**config.mk**
```make
export PLATFORM = ihp-sg13g2
export DESIGN_NAME = uart_block_tx_flat
export DESIGN_NICKNAME = d
export VERILOG_FILES = /design/src/rtl/uart_tx_pkg.sv /design/src/rtl/uart_block_tx_if.sv /design/src/rtl/uart_baud_tick.sv /design/src/rtl/uart_block_tx.sv /design/src/flat_wrapper.sv
export SDC_FILE = /design/constraint.sdc
export NUM_CORES = 1
export LEC_CHECK = 0
export BUFFER_PORTS_ARGS = -buffer_cell sg13g2_buf_2
export CORE_MARGIN = 22
export CORE_UTILIZATION = 30
export CTS_CLUSTER_DIAMETER = 50
export DETAILED_ROUTE_END_ITERATION = 8
export PLACE_DENSITY = 0.5
export SETUP_SLACK_MARGIN = 0.15
export SLEW_MARGIN = 5
export SYNTH_ARGS = -nofsm -noshare
export SYNTH_HDL_FRONTEND = slang
export SYNTH_SLANG_ARGS = --single-unit
```
**constraint.sdc**
```tcl
create_clock -name clk -period 2.98 [get_ports clk]
set_input_delay 0.596 -clock clk [delete_from_list [all_inputs] [get_ports clk]]
set_output_delay 0.596 -clock clk [all_outputs]
set_load 0.005 [all_outputs]
```
**src/rtl/uart_tx_pkg.sv**
```systemverilog
// Shared types, constants and the CRC-16/CCITT-FALSE byte update for the block UART transmitter.
package uart_tx_pkg;

    localparam int PAR_NONE = 0;
    localparam int PAR_EVEN = 1;
    localparam int PAR_ODD  = 2;

    localparam logic [15:0] CRC16_POLY = 16'h1021;
    localparam logic [15:0] CRC16_INIT = 16'hFFFF;

    typedef enum logic {
        BYTE_IDLE,
        BYTE_SEND
    } byte_state_e;

    typedef enum logic [1:0] {
        BIT_START,
        BIT_DATA,
        BIT_PAR,
        BIT_STOP
    } bit_state_e;

    // Eight MSB-first shift/XOR steps unrolled into one combinational update.
    function automatic logic [15:0] crc16_ccitt_byte(input logic [15:0] crc, input logic [7:0] data_byte);
        logic [15:0] c;
        c = crc ^ {data_byte, 8'h00};
        for (int i = 0; i < 8; i++) begin
            c = c[15] ? ((c << 1) ^ CRC16_POLY) : (c << 1);
        end
        return c;
    endfunction

endpackage

```
**src/rtl/uart_block_tx_if.sv**
```systemverilog
// Block handshake plus serial-side status of the block UART transmitter.
interface uart_block_tx_if #(
    parameter int BLOCK_BYTES = 16
);
    logic [8*BLOCK_BYTES-1:0] blk_data;
    logic                     blk_valid;
    logic                     blk_ready;
    logic                     tx_out;
    logic                     busy;
    logic                     frame_done;

    modport master (
        output blk_data, blk_valid,
        input  blk_ready, tx_out, busy, frame_done
    );

    modport slave (
        input  blk_data, blk_valid,
        output blk_ready, tx_out, busy, frame_done
    );
endinterface

```
**src/rtl/uart_baud_tick.sv**
```systemverilog
// Bit-period clock enable: counts 0..BAUD_DIV-1 and pulses tick on the last count.
module uart_baud_tick #(
    parameter int BAUD_DIV = 434
) (
    input  logic clk,
    input  logic reset,
    input  logic restart,
    output logic tick
);
    localparam int CW = $clog2(BAUD_DIV);
    localparam logic [CW-1:0] CNT_LAST = CW'(BAUD_DIV - 1);

    if (BAUD_DIV < 2) begin : g_bad_div
        $error("uart_baud_tick: BAUD_DIV must be >= 2");
    end

    logic [CW-1:0] cnt_q;

    assign tick = (cnt_q == CNT_LAST);

    always_ff @(posedge clk) begin
        if (reset || restart || tick) begin
            cnt_q <= '0;
        end else begin
            cnt_q <= cnt_q + 1'b1;
        end
    end
endmodule

```
**src/rtl/uart_block_tx.sv**
```systemverilog
// Block transmitter: latches one payload, optionally appends CRC-16, and sends it as back-to-back UART frames.
module uart_block_tx
    import uart_tx_pkg::*;
#(
    parameter int BAUD_DIV    = 434,
    parameter int BLOCK_BYTES = 16,
    parameter int CRC_EN      = 1,
    parameter int PARITY      = 0,
    parameter int STOP_BITS   = 1
) (
    input  logic           clk,
    input  logic           reset,
    uart_block_tx_if.slave bus
);
    localparam int IW = $clog2(BLOCK_BYTES + 2);
    localparam logic [IW-1:0] LAST_IDX  = IW'(BLOCK_BYTES - 1 + 2 * CRC_EN);
    localparam logic [IW-1:0] PAY_END   = IW'(BLOCK_BYTES);
    localparam logic          STOP_LAST = 1'(STOP_BITS - 1);

    if (BAUD_DIV < 2 || BLOCK_BYTES < 1 || CRC_EN < 0 || CRC_EN > 1 ||
        PARITY < 0 || PARITY > 2 || STOP_BITS < 1 || STOP_BITS > 2) begin : g_bad_param
        $error("uart_block_tx: parameter out of range");
    end

    byte_state_e              state_q, state_d;
    bit_state_e               bit_q, bit_d;
    logic [IW-1:0]            idx_q, idx_d, next_idx;
    logic [15:0]              crc_q, crc_d;
    logic [7:0]               shift_q, shift_d, next_byte, load_byte;
    logic                     par_q, par_d;
    logic [2:0]               bit_cnt_q, bit_cnt_d;
    logic                     stop_q, stop_d;
    logic                     tx_q, tx_d;
    logic                     done_q, done_d;
    logic                     load;
    logic [8*BLOCK_BYTES-1:0] payload_q, pay_sh;
    logic                     accept, tick;

    assign bus.blk_ready  = (state_q == BYTE_IDLE) && !reset;
    assign bus.busy       = (state_q != BYTE_IDLE) && !reset;
    assign bus.tx_out     = tx_q;
    assign bus.frame_done = done_q;
    assign accept         = bus.blk_valid && bus.blk_ready;

    uart_baud_tick #(.BAUD_DIV(BAUD_DIV)) u_baud (
        .clk    (clk),
        .reset  (reset),
        .restart(accept),
        .tick   (tick)
    );

    always_comb begin
        state_d   = state_q;
        bit_d     = bit_q;
        idx_d     = idx_q;
        crc_d     = crc_q;
        shift_d   = shift_q;
        par_d     = par_q;
        bit_cnt_d = bit_cnt_q;
        stop_d    = stop_q;
        tx_d      = tx_q;
        done_d    = 1'b0;
        load      = 1'b0;
        next_idx  = idx_q + 1'b1;
        pay_sh    = payload_q << {next_idx, 3'b000};
        // Payload bytes come first; the two CRC bytes follow with the high byte leading.
        if (next_idx < PAY_END) begin
            next_byte = pay_sh[8*BLOCK_BYTES-1 -: 8];
        end else if (next_idx == PAY_END) begin
            next_byte = crc_q[15:8];
        end else begin
            next_byte = crc_q[7:0];
        end
        load_byte = next_byte;

        if (state_q == BYTE_IDLE) begin
            if (accept) begin
                state_d   = BYTE_SEND;
                idx_d     = '0;
                load      = 1'b1;
                load_byte = bus.blk_data[8*BLOCK_BYTES-1 -: 8];
                crc_d     = crc16_ccitt_byte(CRC16_INIT, bus.blk_data[8*BLOCK_BYTES-1 -: 8]);
            end
        end else if (tick) begin
            case (bit_q)
                BIT_START: begin
                    bit_d     = BIT_DATA;
                    bit_cnt_d = 3'd0;
                    tx_d      = shift_q[0];
                end
                BIT_DATA: begin
                    if (bit_cnt_q == 3'd7) begin
                        if (PARITY != PAR_NONE) begin
                            bit_d = BIT_PAR;
                            tx_d  = par_q;
                        end else begin
                            bit_d  = BIT_STOP;
                            stop_d = 1'b0;
                            tx_d   = 1'b1;
                        end
                    end else begin
                        bit_cnt_d = bit_cnt_q + 3'd1;
                        shift_d   = shift_q >> 1;
                        tx_d      = shift_q[1];
                    end
                end
                BIT_PAR: begin
                    bit_d  = BIT_STOP;
                    stop_d = 1'b0;
                    tx_d   = 1'b1;
                end
                default: begin
                    if (stop_q == STOP_LAST) begin
                        if (idx_q == LAST_IDX) begin
                            state_d = BYTE_IDLE;
                            done_d  = 1'b1;
                            tx_d    = 1'b1;
                        end else begin
                            idx_d = next_idx;
                            load  = 1'b1;
                            if (next_idx < PAY_END) begin
                                crc_d = crc16_ccitt_byte(crc_q, next_byte);
                            end
                        end
                    end else begin
                        stop_d = 1'b1;
                    end
                end
            endcase
        end

        // Loading a byte always begins its start bit on the next cycle.
        if (load) begin
            shift_d = load_byte;
            par_d   = (PARITY == PAR_ODD) ? ~^load_byte : ^load_byte;
            bit_d   = BIT_START;
            tx_d    = 1'b0;
        end
    end

    always_ff @(posedge clk) begin
        if (reset) begin
            state_q   <= BYTE_IDLE;
            bit_q     <= BIT_START;
            idx_q     <= '0;
            crc_q     <= CRC16_INIT;
            bit_cnt_q <= 3'd0;
            stop_q    <= 1'b0;
            tx_q      <= 1'b1;
            done_q    <= 1'b0;
        end else begin
            state_q   <= state_d;
            bit_q     <= bit_d;
            idx_q     <= idx_d;
            crc_q     <= crc_d;
            bit_cnt_q <= bit_cnt_d;
            stop_q    <= stop_d;
            tx_q      <= tx_d;
            done_q    <= done_d;
        end
    end

    always_ff @(posedge clk) begin
        shift_q <= shift_d;
        par_q   <= par_d;
        if (accept) begin
            payload_q <= bus.blk_data;
        end
    end
endmodule

```
**src/flat_wrapper.sv**
```systemverilog
// flat-port wrapper written by rule: the top's interface ports become plain ports
module uart_block_tx_flat import uart_tx_pkg::*;
#(
    parameter int BAUD_DIV    = 434,
    parameter int BLOCK_BYTES = 16,
    parameter int CRC_EN      = 1,
    parameter int PARITY      = 0,
    parameter int STOP_BITS   = 1
)
  (clk, reset, bus_blk_data, bus_blk_valid, bus_blk_ready, bus_tx_out, bus_busy, bus_frame_done);
  uart_block_tx_if #(.BLOCK_BYTES(BLOCK_BYTES)) bus_i ();
  input  logic clk;
  input  logic reset;
  input wire logic [$bits(bus_i.blk_data)-1:0] bus_blk_data;
  input wire logic [$bits(bus_i.blk_valid)-1:0] bus_blk_valid;
  output wire logic [$bits(bus_i.blk_ready)-1:0] bus_blk_ready;
  output wire logic [$bits(bus_i.tx_out)-1:0] bus_tx_out;
  output wire logic [$bits(bus_i.busy)-1:0] bus_busy;
  output wire logic [$bits(bus_i.frame_done)-1:0] bus_frame_done;
  assign bus_i.blk_data = bus_blk_data;
  assign bus_i.blk_valid = bus_blk_valid;
  assign bus_blk_ready = bus_i.blk_ready;
  assign bus_tx_out = bus_i.tx_out;
  assign bus_busy = bus_i.busy;
  assign bus_frame_done = bus_i.frame_done;
  uart_block_tx #(.BAUD_DIV(BAUD_DIV), .BLOCK_BYTES(BLOCK_BYTES), .CRC_EN(CRC_EN), .PARITY(PARITY), .STOP_BITS(STOP_BITS)) u_core (.clk(clk), .reset(reset), .bus(bus_i));
endmodule
```
# Word level (Yosys, flattened, before mapping)
# Index checks and enable logic that the tools add are counted.
# word_totals
ff_bits	175
latchBits	0
ram_bits	0
mem_bits_ro	0
in_bits	131
output_inout_bits	4
wordCells	139
mem_count	0
# op_classes
n_addsub	3
n_mul	0
div_mod_pow	0
magnitude_cmp	1
eq_ne	15
shifts	1
muxes	63
bitwise_logic	21
n_reduce_logical	24
# ops
operator	count
$mux 13	16
$shl 128x8->128	1
$mux 16	7
$mux 8	9
$not 3->3	16
$mux 5	6
$reduce_and 4->1	5
$mux 1	19
$not 16->16	1
$xor 16x16->16	1
$ne 2x2->1 const B	6
$eq 5x5->1 const B	2
$reduce_bool 2->1	5
$add 9x1->9 const B	1
$eq 9x9->1 const B	1
$reduce_or 7->1	1
$pmux 1 s3	2
$pmux 2 s3	1
$pmux 3 s2	1
$reduce_and 6->1	1
$add 5x1->5 const B	1
$lt 5x5->1 const B	1
$ne 5x5->1 const B	1
$reduce_and 5->1	1
other kinds (16)	22

# Longest topological paths before layout
# Gate-level depths: netlist of run 1.
# logic_depth
ltp_word	27
ltp_mapped	13
ltp_nobuf	9

# Cells and area by module
# A second synthesis of run 1 with hierarchy kept.
# unflattened
cells_unflattened	833
hier_area_um2	16947.6
# modules_own_cells
module	instances	cells_each	area_per_inst_um2	seq_area_each_um2
uart_block_tx	1	784	16078.5	8083.2
uart_baud_tick	1	49	869.1	440.9

# Worst setup path before layout of run 1
# Ideal clock, no wire load.
# synth_timing
kind	input port to flip-flop
startpoint	input reset
endpoint	register u_core.crc_q[15]
t_arrival_ns	1.716
t_required_ns	2.863
setup_slack_ns	1.147
path_stages	11
cell_sequence	buf_1 -> nor2_1 -> nand2_1 -> nand2_1 -> buf_2 -> nand2_1 -> buf_2 -> a21oi_1 -> nand3b_1 -> or2_1 -> and3_1
# synth_between
elab_chain_len	5
# synth_lines
element	line	text
from (decl)	flat_wrapper.sv:13	input logic reset;
$logic_not 1->1	uart_block_tx.sv:39	assign bus.blk_ready = (state_q == BYTE_IDLE) && !reset;
$logic_and 1x1->1	uart_block_tx.sv:39	
net bus_blk_ready	flat_wrapper.sv:16	output wire logic [$bits(bus_i.blk_ready)-1:0] bus_blk_ready;
$logic_and 1x1->1	uart_block_tx.sv:43	assign accept = bus.blk_valid && bus.blk_ready;
$reduce_bool 2->1 (no line)	-	
$reduce_and 6->1 (no line)	-	
to (signal assigned)	uart_block_tx.sv:155	crc_q <= crc_d;
to (decl)	uart_block_tx.sv:28	logic [15:0] crc_q, crc_d;
# The timed path passes the listed nets, and every way through them passes these cells.
# A chain may end at the register's enable or synchronous reset.

# Final worst setup path of run 1
# layout_timing
startpoint	register u_core.idx_q[0]
endpoint	register u_core.crc_q[13]
# layout_between
elab_chain_len	16
elab_cells_between_ends	22
# layout_lines
element	line	text
from (decl)	uart_block_tx.sv:27	logic [IW-1:0] idx_q, idx_d, next_idx;
from (signal assigned)	uart_block_tx.sv:154	idx_q <= idx_d;
branches (longest 16 deep; another with $add 5x1->5)	-	
# Parallel ways; which one is timed is not known. The select of a mux whose other input is x is not followed.

==> impl_metrics.json, run 1 <==
{
  "status": "finished, violations left",
  "violations": "fanout limit",
  "layout.nets": 1333,
  "antenna_left": 0,
  "place_ws_ns": 0.767,
  "synth_largest_area_cell": "dfrbpq_1",
  "syn_avg_cell_area_um2": 19.9,
  "die-area_um2": 78300,
  "place_area_um2": 18900,
  "slowest_delay_ns": 0.25,
  "num_vias": 6731,
  "hold_violations": 0,
  "clockBufferDepth": 3,
  "finalCriticalPeriod_ns": 2.22,
  "drv_cap": 0,
  "placementRows": 62,
  "cts_tree": "done",
  "drive_above_1_share_pct": 16.2,
  "crit_slowest_cell": "nand4_1",
  "endpoint_kind": "flop",
  "tightestPinTransition_ns": 0.423,
  "grt_setup_unrepaired": "false",
  "routabilityCongestion": 0.533,
  "grt_usage_pct": 6.32,
  "drt_iter0_drc": 217,
  "tapCellCount": 0,
  "power.density_nw_per_um2": 332,
  "crit_required_ns": 3.24,
  "drv_fanout": 1,
  "routed_via_density": 5.54,
  "setup_tns_ns": 0,
  "path_class": "flop to flop",
  "ctsHtreeMaxLevel": 5,
  "cp_num_buf_inv": 2,
  "post-route-period-util_pct": 74.4,
  "final_cell_area_um2": 20400,
  "io_buffers": 134,
  "postCtsHoldBufs": 0,
  "worstPathMaxFanout": 8,
  "remaining_drc_errors": 0,
  "ios": 135,
  "fin_worst_skew_ns": 0.00960,
  "clk_pin_slew_ns": 0.03,
  "overflow": 0,
  "cp_data_arrival_time_ns": 2.47,
  "hold_class": "flop to flop",
  "finalMaxSlewViolations": 0,
  "synth_top_area_share_pct": 51.1,
  "clock-root-buffer": "buf_8",
  "vdd_drop_max_mv": 7.41,
  "n_antenna_cell": 0,
  "coreArea_um2": 55200,
  "area_delta_synth_final_pct": 22.5,
  "first_global_vias": 7426,
  "grt_max_degree": 17,
  "grt_pass1_wl_um": 54600,
  "netlist_instances": 839,
  "die_h_um": 280,
  "hpwlAfterDp_um": 30000,
  "p_leak_nw": 2280,
  "die_x_um": 280,
  "cts_buffers": 49,
  "post_drt_wl_per_cell_um": 30.7,
  "syn-cell-area_um2": 16700,
  "netlist_top_cells_area": "dfrbpq_1 51%, mux2_1 17%, o21ai_1 3.4%",
  "fin_ws_ns": 0.764,
  "seq_area_frac_synth_pct": 51.1,
  "yosysWarnings": 1,
  "fmax_mhz": 451,
  "start_kind": "flop",
  "crit_family": "compound AO/OA/AOI/OAI gates",
  "first_pass_iters": 4,
  "antenna_found_initial": 0,
  "initial_core_util_pct": 30.2,
  "cp_cell_sequence": "buf_1 > buf_2 > mux2_1 > mux2_1 > a221oi_1 > o21ai_1 > nand3b_1 > nand4_1 > xnor2_1 > xor2_1 > o21ai_1",
  "synth-main-ff-cell": "dfrbpq_1",
  "clock_latency_ns": 0.38,
  "yosys.cell_types.count": 40,
  "setup-violations-final": 0,
  "cts.sinks": 174,
  "cts_setup_buffers": 0,
  "wl_um": 37300,
  "cts_resized": 0,
  "synth_seq_cells": 174,
  "slew-limit-headroom_pct": 83.1
}
sequential cells by signal, indices dropped and copies added, names as in the netlist, 2 cells and up:
register,count
u_core.u_baud.cnt_q,9
u_core.idx_q,5
u_core.crc_q,16
u_core.bit_cnt_q,3
u_core.bit_q,2
u_core.shift_q,8
u_core.payload_q,128
power by group:
part	internal [mW]	total [mW]	switching, mW
clock network	1.61	2.40	0.794
logic	0.383	0.657	0.274
registers	3.58	3.73	0.153
total	5.57	6.79	1.22
logic make-up (layout without fill, tap and decap cells):
family / Yosys count / after routing / synth area share (%)
buffers and inverters: 87 / 289 / 5.61
AO/OA/AOI/OAI: 151 / 151 / 9.22
XOR/XNOR: 31 / 31 / 2.70
AND/OR/NAND/NOR: 233 / 233 / 12.5
flip-flops: 174 / 174 / 51.1
multiplexers: 162 / 162 / 18.8
other: 1 / 174 / 0.0435
cells in the mapped netlist, types with 2 or more instances:
cell type,n
a21o_1,10
a21oi_1,39
a221oi_1,16
a22oi_1,22
and2_1,16
and3_1,2
and4_1,2
buf_1,36
buf_16,5
buf_2,13
buf_4,6
buf_8,5
dfrbpq_1,174
inv_1,21
mux2_1,152
mux4_1,10
nand2_1,35
nand2b_1,26
nand3_1,20
nand3b_1,12
nand4_1,10
nor2_1,56
nor2b_1,10
nor3_1,15
nor4_1,3
o21ai_1,63
or2_1,15
or3_1,3
or4_1,2
xnor2_1,17
xor2_1,14
path summary, 6_finish.rpt:
kind | startpoint | to | slack (ns) | cells past startpoint
min reg2reg | u_core.bit_cnt_q[2] | u_core.bit_cnt_q[2] | 0.30 | 2
max | u_core.idx_q[0] | u_core.crc_q[13] | 0.76 | 11
min | u_core.bit_cnt_q[2] | u_core.bit_cnt_q[2] | 0.30 | 2
max reg2reg | u_core.idx_q[0] | u_core.crc_q[13] | 0.76 | 11
metrics by stage:
stage | std cells | total power [mW] | hold WS [ns] | util [%]
finish | 1214 | 6.79 | 0.296 | 37.0
detailed placement | 1151 | 4.42 | 0.285 | 34.1
floorplan | 1012 | 4.18 | 0.264 | -
global route | 1214 | 7.04 | 0.315 | 37.0
global placement | 1151 | 4.43 | 0.288 | 34.1
CTS | 1214 | 6.84 | 0.293 | 37.0
layer usage:
metal   track usage, %  share of wire, %  wire, um  up-vias
Metal5               0                 0         0        -
Metal4          0.0445               1.1       411        0
Metal3            10.6                46     17300       59
Metal2            15.0                53     19700     2996
Metal1               -                 -         -     3676
worst min-delay path: stages, from the launching register on:
cell and delay (ns):
dfrbpq_1 0.18, a21oi_1 0.05, nor2_1 0.04
placed cells by master (no fill, tap or decap), drive strengths merged:
| cell type | count |
|---|---|
| or3 | 3 |
| nor3 | 16 |
| a21oi | 39 |
| and2 | 16 |
| nand2b | 26 |
| or2 | 16 |
| mux4 | 10 |
| and3 | 2 |
| a21o | 11 |
| xnor2 | 17 |
| nand3 | 20 |
| a22oi | 22 |
| dfrbpq | 174 |
| nand2 | 36 |
| nor2 | 57 |
| nor2b | 11 |
| and4 | 2 |
| o21ai | 63 |
| a221oi | 16 |
| nand3b | 12 |
| inv | 36 |
| buf | 253 |
| xor2 | 14 |
| nor4 | 4 |
| or4 | 2 |
| tiehi | 174 |
| mux2 | 152 |
| nand4 | 10 |
cell type report:
class                   count  area, um2
inverters                  22        125
fillers                  3515      34800
repair buffers            204       1730
multi-input cells         577       7210
clock buffers              49       1500
flip-flops and latches    174       8520
tie cells                 174       1260
clock inverters            14       76.2
Note: power is estimated with default switching activity, not from simulation.
==> inputs of run 2 (changes only) <==
--- a/config.mk
+++ b/config.mk
@@ -5,12 +5,13 @@
 export SDC_FILE = /design/constraint.sdc
 export NUM_CORES = 1
 export LEC_CHECK = 0
+export ABC_AREA = 1
 export BUFFER_PORTS_ARGS = -buffer_cell sg13g2_buf_2
 export CORE_MARGIN = 22
 export CORE_UTILIZATION = 30
 export CTS_CLUSTER_DIAMETER = 50
 export DETAILED_ROUTE_END_ITERATION = 8
-export PLACE_DENSITY = 0.5
+export PLACE_DENSITY = 0.51
 export SETUP_SLACK_MARGIN = 0.15
 export SLEW_MARGIN = 5
 export SYNTH_ARGS = -nofsm -noshare
==> constraint.sdc (replaced) <==
create_clock -name clk -period 2.2 [get_ports clk]
set_input_delay 0.44 -clock clk [delete_from_list [all_inputs] [get_ports clk]]
set_output_delay 0.44 -clock clk [all_outputs]
set_load 0.005 [all_outputs]
==> impl_metrics.json, run 2 <==
{
  "finalNonFillerCells": 1311,
  "p_leak_nw": 2100,
  "synth_commonest_cells": "174 x dfrbpq_1, 156 x nand2_1, 120 x mux2_1, 67 x nand3_1",
  "clock_latency_ns": 0.38,
  "synth_seq_cells": 174,
  "syn-cell-area_um2": 16000,
  "hold_path_end": "u_core.payload_q[67]",
  "r2r_slack_ns": 0.33,
  "hold-path-cell-count": 2,
  "antenna_left": 0,
  "power.density_nw_per_um2": 466,
  "die_x_um": 275,
  "placed_cells": 1226,
  "seq_area_frac_synth_pct": 53.1,
  "antenna_found_initial": 0,
  "layout.nets": 1430,
  "endpoint_kind": "flop",
  "start_kind": "flop",
  "drv_fanout": 1,
  "initial_core_util_pct": 30.6,
  "final_cell_area_um2": 20300,
  "status": "finished, violations left",
  "routed_via_density": 5.34,
  "place_area_um2": 18500,
  "vdd_drop_max_mv": 10.5,
  "grt_pass1_wl_um": 54600,
  "routabilityCongestion": 0.532,
  "postCtsHoldBufs": 0,
  "n_antenna_cell": 0,
  "wl_um": 36200,
  "slew-limit-headroom_pct": 90.1,
  "cts.sinks": 174,
  "hold_violations": 0,
  "first_global_vias": 7670,
  "tapCellCount": 0,
  "mostFrequentLayoutCells": "174 x tiehi, 172 x dfrbpq_1, 152 x buf_2, 151 x nand2_1, 120 x mux2_1",
  "ctsHtreeMaxLevel": 5,
  "worstPathMaxFanout": 8,
  "finalCriticalPeriod_ns": 1.87,
  "r2r_start": "u_core.idx_q[1]",
  "synth-main-ff-cell": "dfrbpq_1",
  "ios": 135,
  "first_pass_iters": 4,
  "grt_usage_pct": 6.35,
  "largestRegisters": "u_core.payload_q x128, u_core.crc_q x16, u_core.u_baud.cnt_q x9",
  "synth_most_common_cell": "dfrbpq_1",
  "tightestPinTransition_ns": 0.247,
  "post-route-period-util_pct": 84.8,
  "top_register": "u_core.payload_q",
  "syn_avg_cell_area_um2": 18.0,
  "grt_setup_unrepaired": "true",
  "layout_commonest_cell": "tiehi",
  "post_drt_wl_per_cell_um": 27.6,
  "grt_max_degree": 17,
  "finalMaxSlewViolations": 0,
  "synth_top_area_share_pct": 53.1,
  "rr_endpoint": "u_core.crc_q[8]",
  "finish.utilization_pct": 38.8,
  "synth_largest_area_cell": "dfrbpq_1",
  "clk_pin_slew_ns": 0.03,
  "path_class": "flop to flop",
  "cp_data_arrival_time_ns": 2.12,
  "drive_above_1_share_pct": 19.2,
  "remaining_drc_errors": 0,
  "die-area_um2": 75800,
  "crit_required_ns": 2.45,
  "largest_reg_flops": 128,
  "clockBufferDepth": 3,
  "yosysWarnings": 1,
  "fin_worst_skew_ns": 0.00950,
  "netlist_instances": 892,
  "setup-violations-final": 0,
  "hold_class": "input pin to flop",
  "placementRows": 60,
  "coreArea_um2": 52400,
  "worstHoldStart": "bus_blk_data[67]",
  "io_buffers": 134,
  "overflow": 0,
  "cts_buffers": 49,
  "setup_tns_ns": 0,
  "drt_iter0_drc": 296,
  "num_vias": 7002,
  "hpwlAfterDp_um": 29500,
  "violations": "fanout limit",
  "drv_cap": 0,
  "fmax_mhz": 536,
  "clock-root-buffer": "buf_8",
  "ff2ff_path_depth": 20,
  "netlist_top_cells_area": "dfrbpq_1 53%, mux2_1 14%, nand2_1 7.1%",
  "yosys.cell_types.count": 32,
  "area_delta_synth_final_pct": 26.6,
  "die_h_um": 275,
  "cts_tree": "done"
}
## run 2: through the flow
stage | worst slack [ns] | hold slack, ns | power [mW]
global route | 0.111 | 0.203 | 9.84
floorplan | 0.606 | 0.259 | 5.88
CTS | 0.154 | 0.201 | 9.50
detailed placement | 0.0785 | 0.280 | 6.24
global placement | 0.110 | 0.281 | 6.23
finish | 0.334 | 0.255 | 9.46
## run 2: repair_timing
action,4_1_cts,5_1_grt
setup buffers,2,20
resized for setup,4,21
hold endpoints to repair,0,0
setup endpoints to repair,16,25
pin swaps,2,12
## run 2: how the worst max path moves through the flow
stage	startpoint	end	slack, ns	cells past startpoint
final	u_core.idx_q[1]	u_core.crc_q[8]	0.33	20
after global routing	u_core.idx_q[1]	u_core.crc_q[8]	0.11	20
after CTS	u_core.idx_q[0]	u_core.crc_q[8]	0.15	17
after detailed placement	u_core.idx_q[0]	u_core.crc_q[6]	0.08	11
after global placement	u_core.idx_q[0]	u_core.crc_q[6]	0.11	11
after floorplan	u_core.idx_q[0]	u_core.crc_q[2]	0.61	16
## run 2: routing by layer
metal	vias to the layer above	routed length, um	global-route usage [%]
Metal5	-	0	0
Metal1	3839	-	-
Metal2	3102	19400	15.6
Metal3	61	16400	10.3
Metal4	0	359	0.0113
## run 2: power breakdown
part           switching [mW]  internal, mW
combinational           0.527         0.556
clock                    1.06          2.18
sequential              0.215          4.93
total                    1.80          7.66
## run 2: logic make-up after synthesis
kind of cell	after synthesis	synth area share (%)
compound gates	139	8.56
xor+xnor	18	1.63
buf+inv	110	6.22
flops	174	53.1
mux	120	13.6
other cells	1	0.0452
simple gates	330	16.8
## run 2: final cells by class
type | instances | area (um2)
tie cells | 174 | 1260
inverters | 62 | 365
multi-input cells | 607 | 6550
clock inverters | 14 | 76.2
flip-flops and latches | 174 | 8530
fillers | 3358 | 32100
repair buffers | 231 | 2020
clock buffers | 49 | 1500
## run 2: worst max-delay path, stage by stage, from the launching register on
cell      delay [ns]
dfrbpq_2        0.24
nand2_2         0.12
buf_2           0.11
nor2_2          0.07
xnor2_1         0.10
buf_2           0.11
inv_4           0.05
nor2_1          0.08
nand2_2         0.08
nand3_1         0.06
buf_4           0.10
nand2_2         0.07
nand2_2         0.05
nand2_2         0.11
inv_2           0.07
nand2_2         0.07
nand3_1         0.06
nand2_1         0.07
nand2b_2        0.03
nand2_1         0.04
nand2_1         0.03
==> inputs of run 3 (changes only) <==
==> constraint.sdc (replaced) <==
create_clock -name clk -period 1.9 [get_ports clk]
set_input_delay 0.38 -clock clk [delete_from_list [all_inputs] [get_ports clk]]
set_output_delay 0.38 -clock clk [all_outputs]
set_load 0.005 [all_outputs]
==> impl_metrics.json, run 3 (synthesis results as in run 2) <==
{
  "fin_worst_skew_ns": 0.00817,
  "fin_ws_ns": 0.128,
  "status": "finished, violations left",
  "multi_input_area_um2": 6680,
  "nFillCells": 3304,
  "crit_slowest_cell": "dfrbpq_2",
  "drv_cap": 0,
  "io_buffers": 134,
  "layout_commonest_cell": "tiehi",
  "p_leak_nw": 2080,
  "drv_fanout": 1,
  "postCtsHoldBufs": 0,
  "num_vias": 7109,
  "finalCriticalPeriod_ns": 1.77,
  "die-area_um2": 75800,
  "ios": 135,
  "cp_data_arrival_time_ns": 2.02,
  "hold_class": "input pin to flop",
  "cts.sinks": 174,
  "top_register": "u_core.payload_q",
  "clock_latency_ns": 0.37,
  "setup_tns_ns": 0,
  "regArea_um2": 8530,
  "crit_family": "simple AND/OR/NAND/NOR gates",
  "tightestPinTransition_ns": 0.297,
  "wirelength_metal2_um": 19700,
  "routabilityCongestion": 0.535,
  "mostFrequentLayoutCells": "174 x tiehi, 172 x dfrbpq_1, 152 x buf_2, 127 x nand2_1, 120 x mux2_1",
  "grt_setup_unrepaired": "true",
  "antenna_found_initial": 0,
  "overflow": 0,
  "remaining_drc_errors": 0,
  "p_total_mw": 11.1,
  "area_delta_synth_final_pct": 30.3,
  "routed_via_density": 5.35,
  "initial_core_util_pct": 30.6,
  "post_drt_wl_per_cell_um": 27.9,
  "layout.nets": 1449,
  "clockBufferDepth": 3,
  "routed-wl-metal3_um": 17000,
  "wl_um": 37000,
  "n_antenna_cell": 0,
  "grt_usage_pct": 6.40,
  "largest_reg_flops": 128,
  "crit_required_ns": 2.15,
  "grt_max_degree": 17,
  "wl_metal4_um": 357,
  "violations": "fanout limit",
  "final_cell_area_um2": 20900,
  "place_ws_ns": -0.0939,
  "clk_pin_slew_ns": 0.03,
  "first_global_vias": 7723,
  "cpMostUsedCell": "nand2_2",
  "path_class": "flop to flop",
  "hold_violations": 0,
  "hpwlAfterDp_um": 29600,
  "fmax_mhz": 564,
  "ctsHtreeMaxLevel": 5,
  "die_h_um": 275,
  "cts_buffers": 49,
  "setup-violations-final": 0,
  "power.density_nw_per_um2": 529,
  "clock-root-buffer": "buf_8",
  "drive_above_1_share_pct": 23.2,
  "die_x_um": 275,
  "slowest_delay_ns": 0.23,
  "antenna_left": 0,
  "finish.utilization_pct": 39.9,
  "start_kind": "flop",
  "drt_iter0_drc": 272,
  "finalMaxSlewViolations": 0,
  "crit_cells": 20,
  "place_area_um2": 18700,
  "placementRows": 60,
  "hold-path-cell-count": 2,
  "first_pass_iters": 4,
  "tapCellCount": 0,
  "cp_num_buf_inv": 4,
  "grt_pass1_wl_um": 54800,
  "cp_cell_sequence": "nand2_2 > xnor2_1 > buf_4 > buf_8 > buf_8 > nand2_1 > nand2_2 > nand2_2 > nand3_1 > buf_4 > nand2_2 > nand2_2 > nand2_2 > nand2_1 > nand2_2 > nand2_1 > nand3_1 > nand2_1 > nand2_1 > nand2_1",
  "largestRegisters": "u_core.payload_q x128, u_core.crc_q x16, u_core.u_baud.cnt_q x9",
  "coreArea_um2": 52400,
  "cts_tree": "done",
  "post-route-period-util_pct": 93.3,
  "vdd_drop_max_mv": 11.4,
  "worstPathMaxFanout": 6,
  "slew-limit-headroom_pct": 88.2,
  "ff2ff_path_depth": 20,
  "endpoint_kind": "flop"
}
-- run 3: changes by cell type in the layout (fill, tap and decap cells not counted), sizes merged --
| cell | before | now |
|---|---|---|
| buf | 280 | 299 |
-- run 3: metrics by stage --
step | std cells | hold WS [ns]
finish | 1330 | 0.181
global route | 1330 | 0.159
CTS | 1319 | 0.161
detailed placement | 1240 | 0.283
global placement | 1240 | 0.279
floorplan | 1065 | 0.259
-- run 3: what timing repair did --
action                                 CTS  global route
setup buffers                           16            11
setup endpoints to repair               16            21
gates resized for setup                 31            60
endpoints found under the hold margin    0             0
pin swaps                               10            33
-- run 3: worst paths after layout --
kind	startpoint	end	slack (ns)
max reg2reg	u_core.idx_q[1]	u_core.crc_q[12]	0.13
max	u_core.idx_q[1]	u_core.crc_q[12]	0.13
min	reset	u_core.state_q	0.18
min reg2reg	u_core.bit_cnt_q[0]	u_core.bit_cnt_q[0]	0.29
-- run 3: where the power goes --
part	switching, mW	internal, mW
Combinational	0.645	0.683
Clock	1.25	2.52
Sequential	0.253	5.71
Total	2.14	8.91
-- run 3: cell type report --
type                            instances  area share, %
Inverter                               62           1.73
Sequential cell                       174           40.8
Clock inverter                         14          0.364
Tie cell                              174           6.04
Multi-Input combinational cell        607           32.0
Clock buffer                           49           7.19
Timing Repair Buffer                  250           11.9
-- run 3: routing by layer --
metal | up-vias | share of wire (%) | GRT usage [%]
Metal4 | 2 | 0.96 | 0
Metal1 | 3870 | - | -
Metal2 | 3158 | 53 | 15.1
Metal3 | 79 | 46 | 10.9
Metal5 | - | 0.0054 | 0
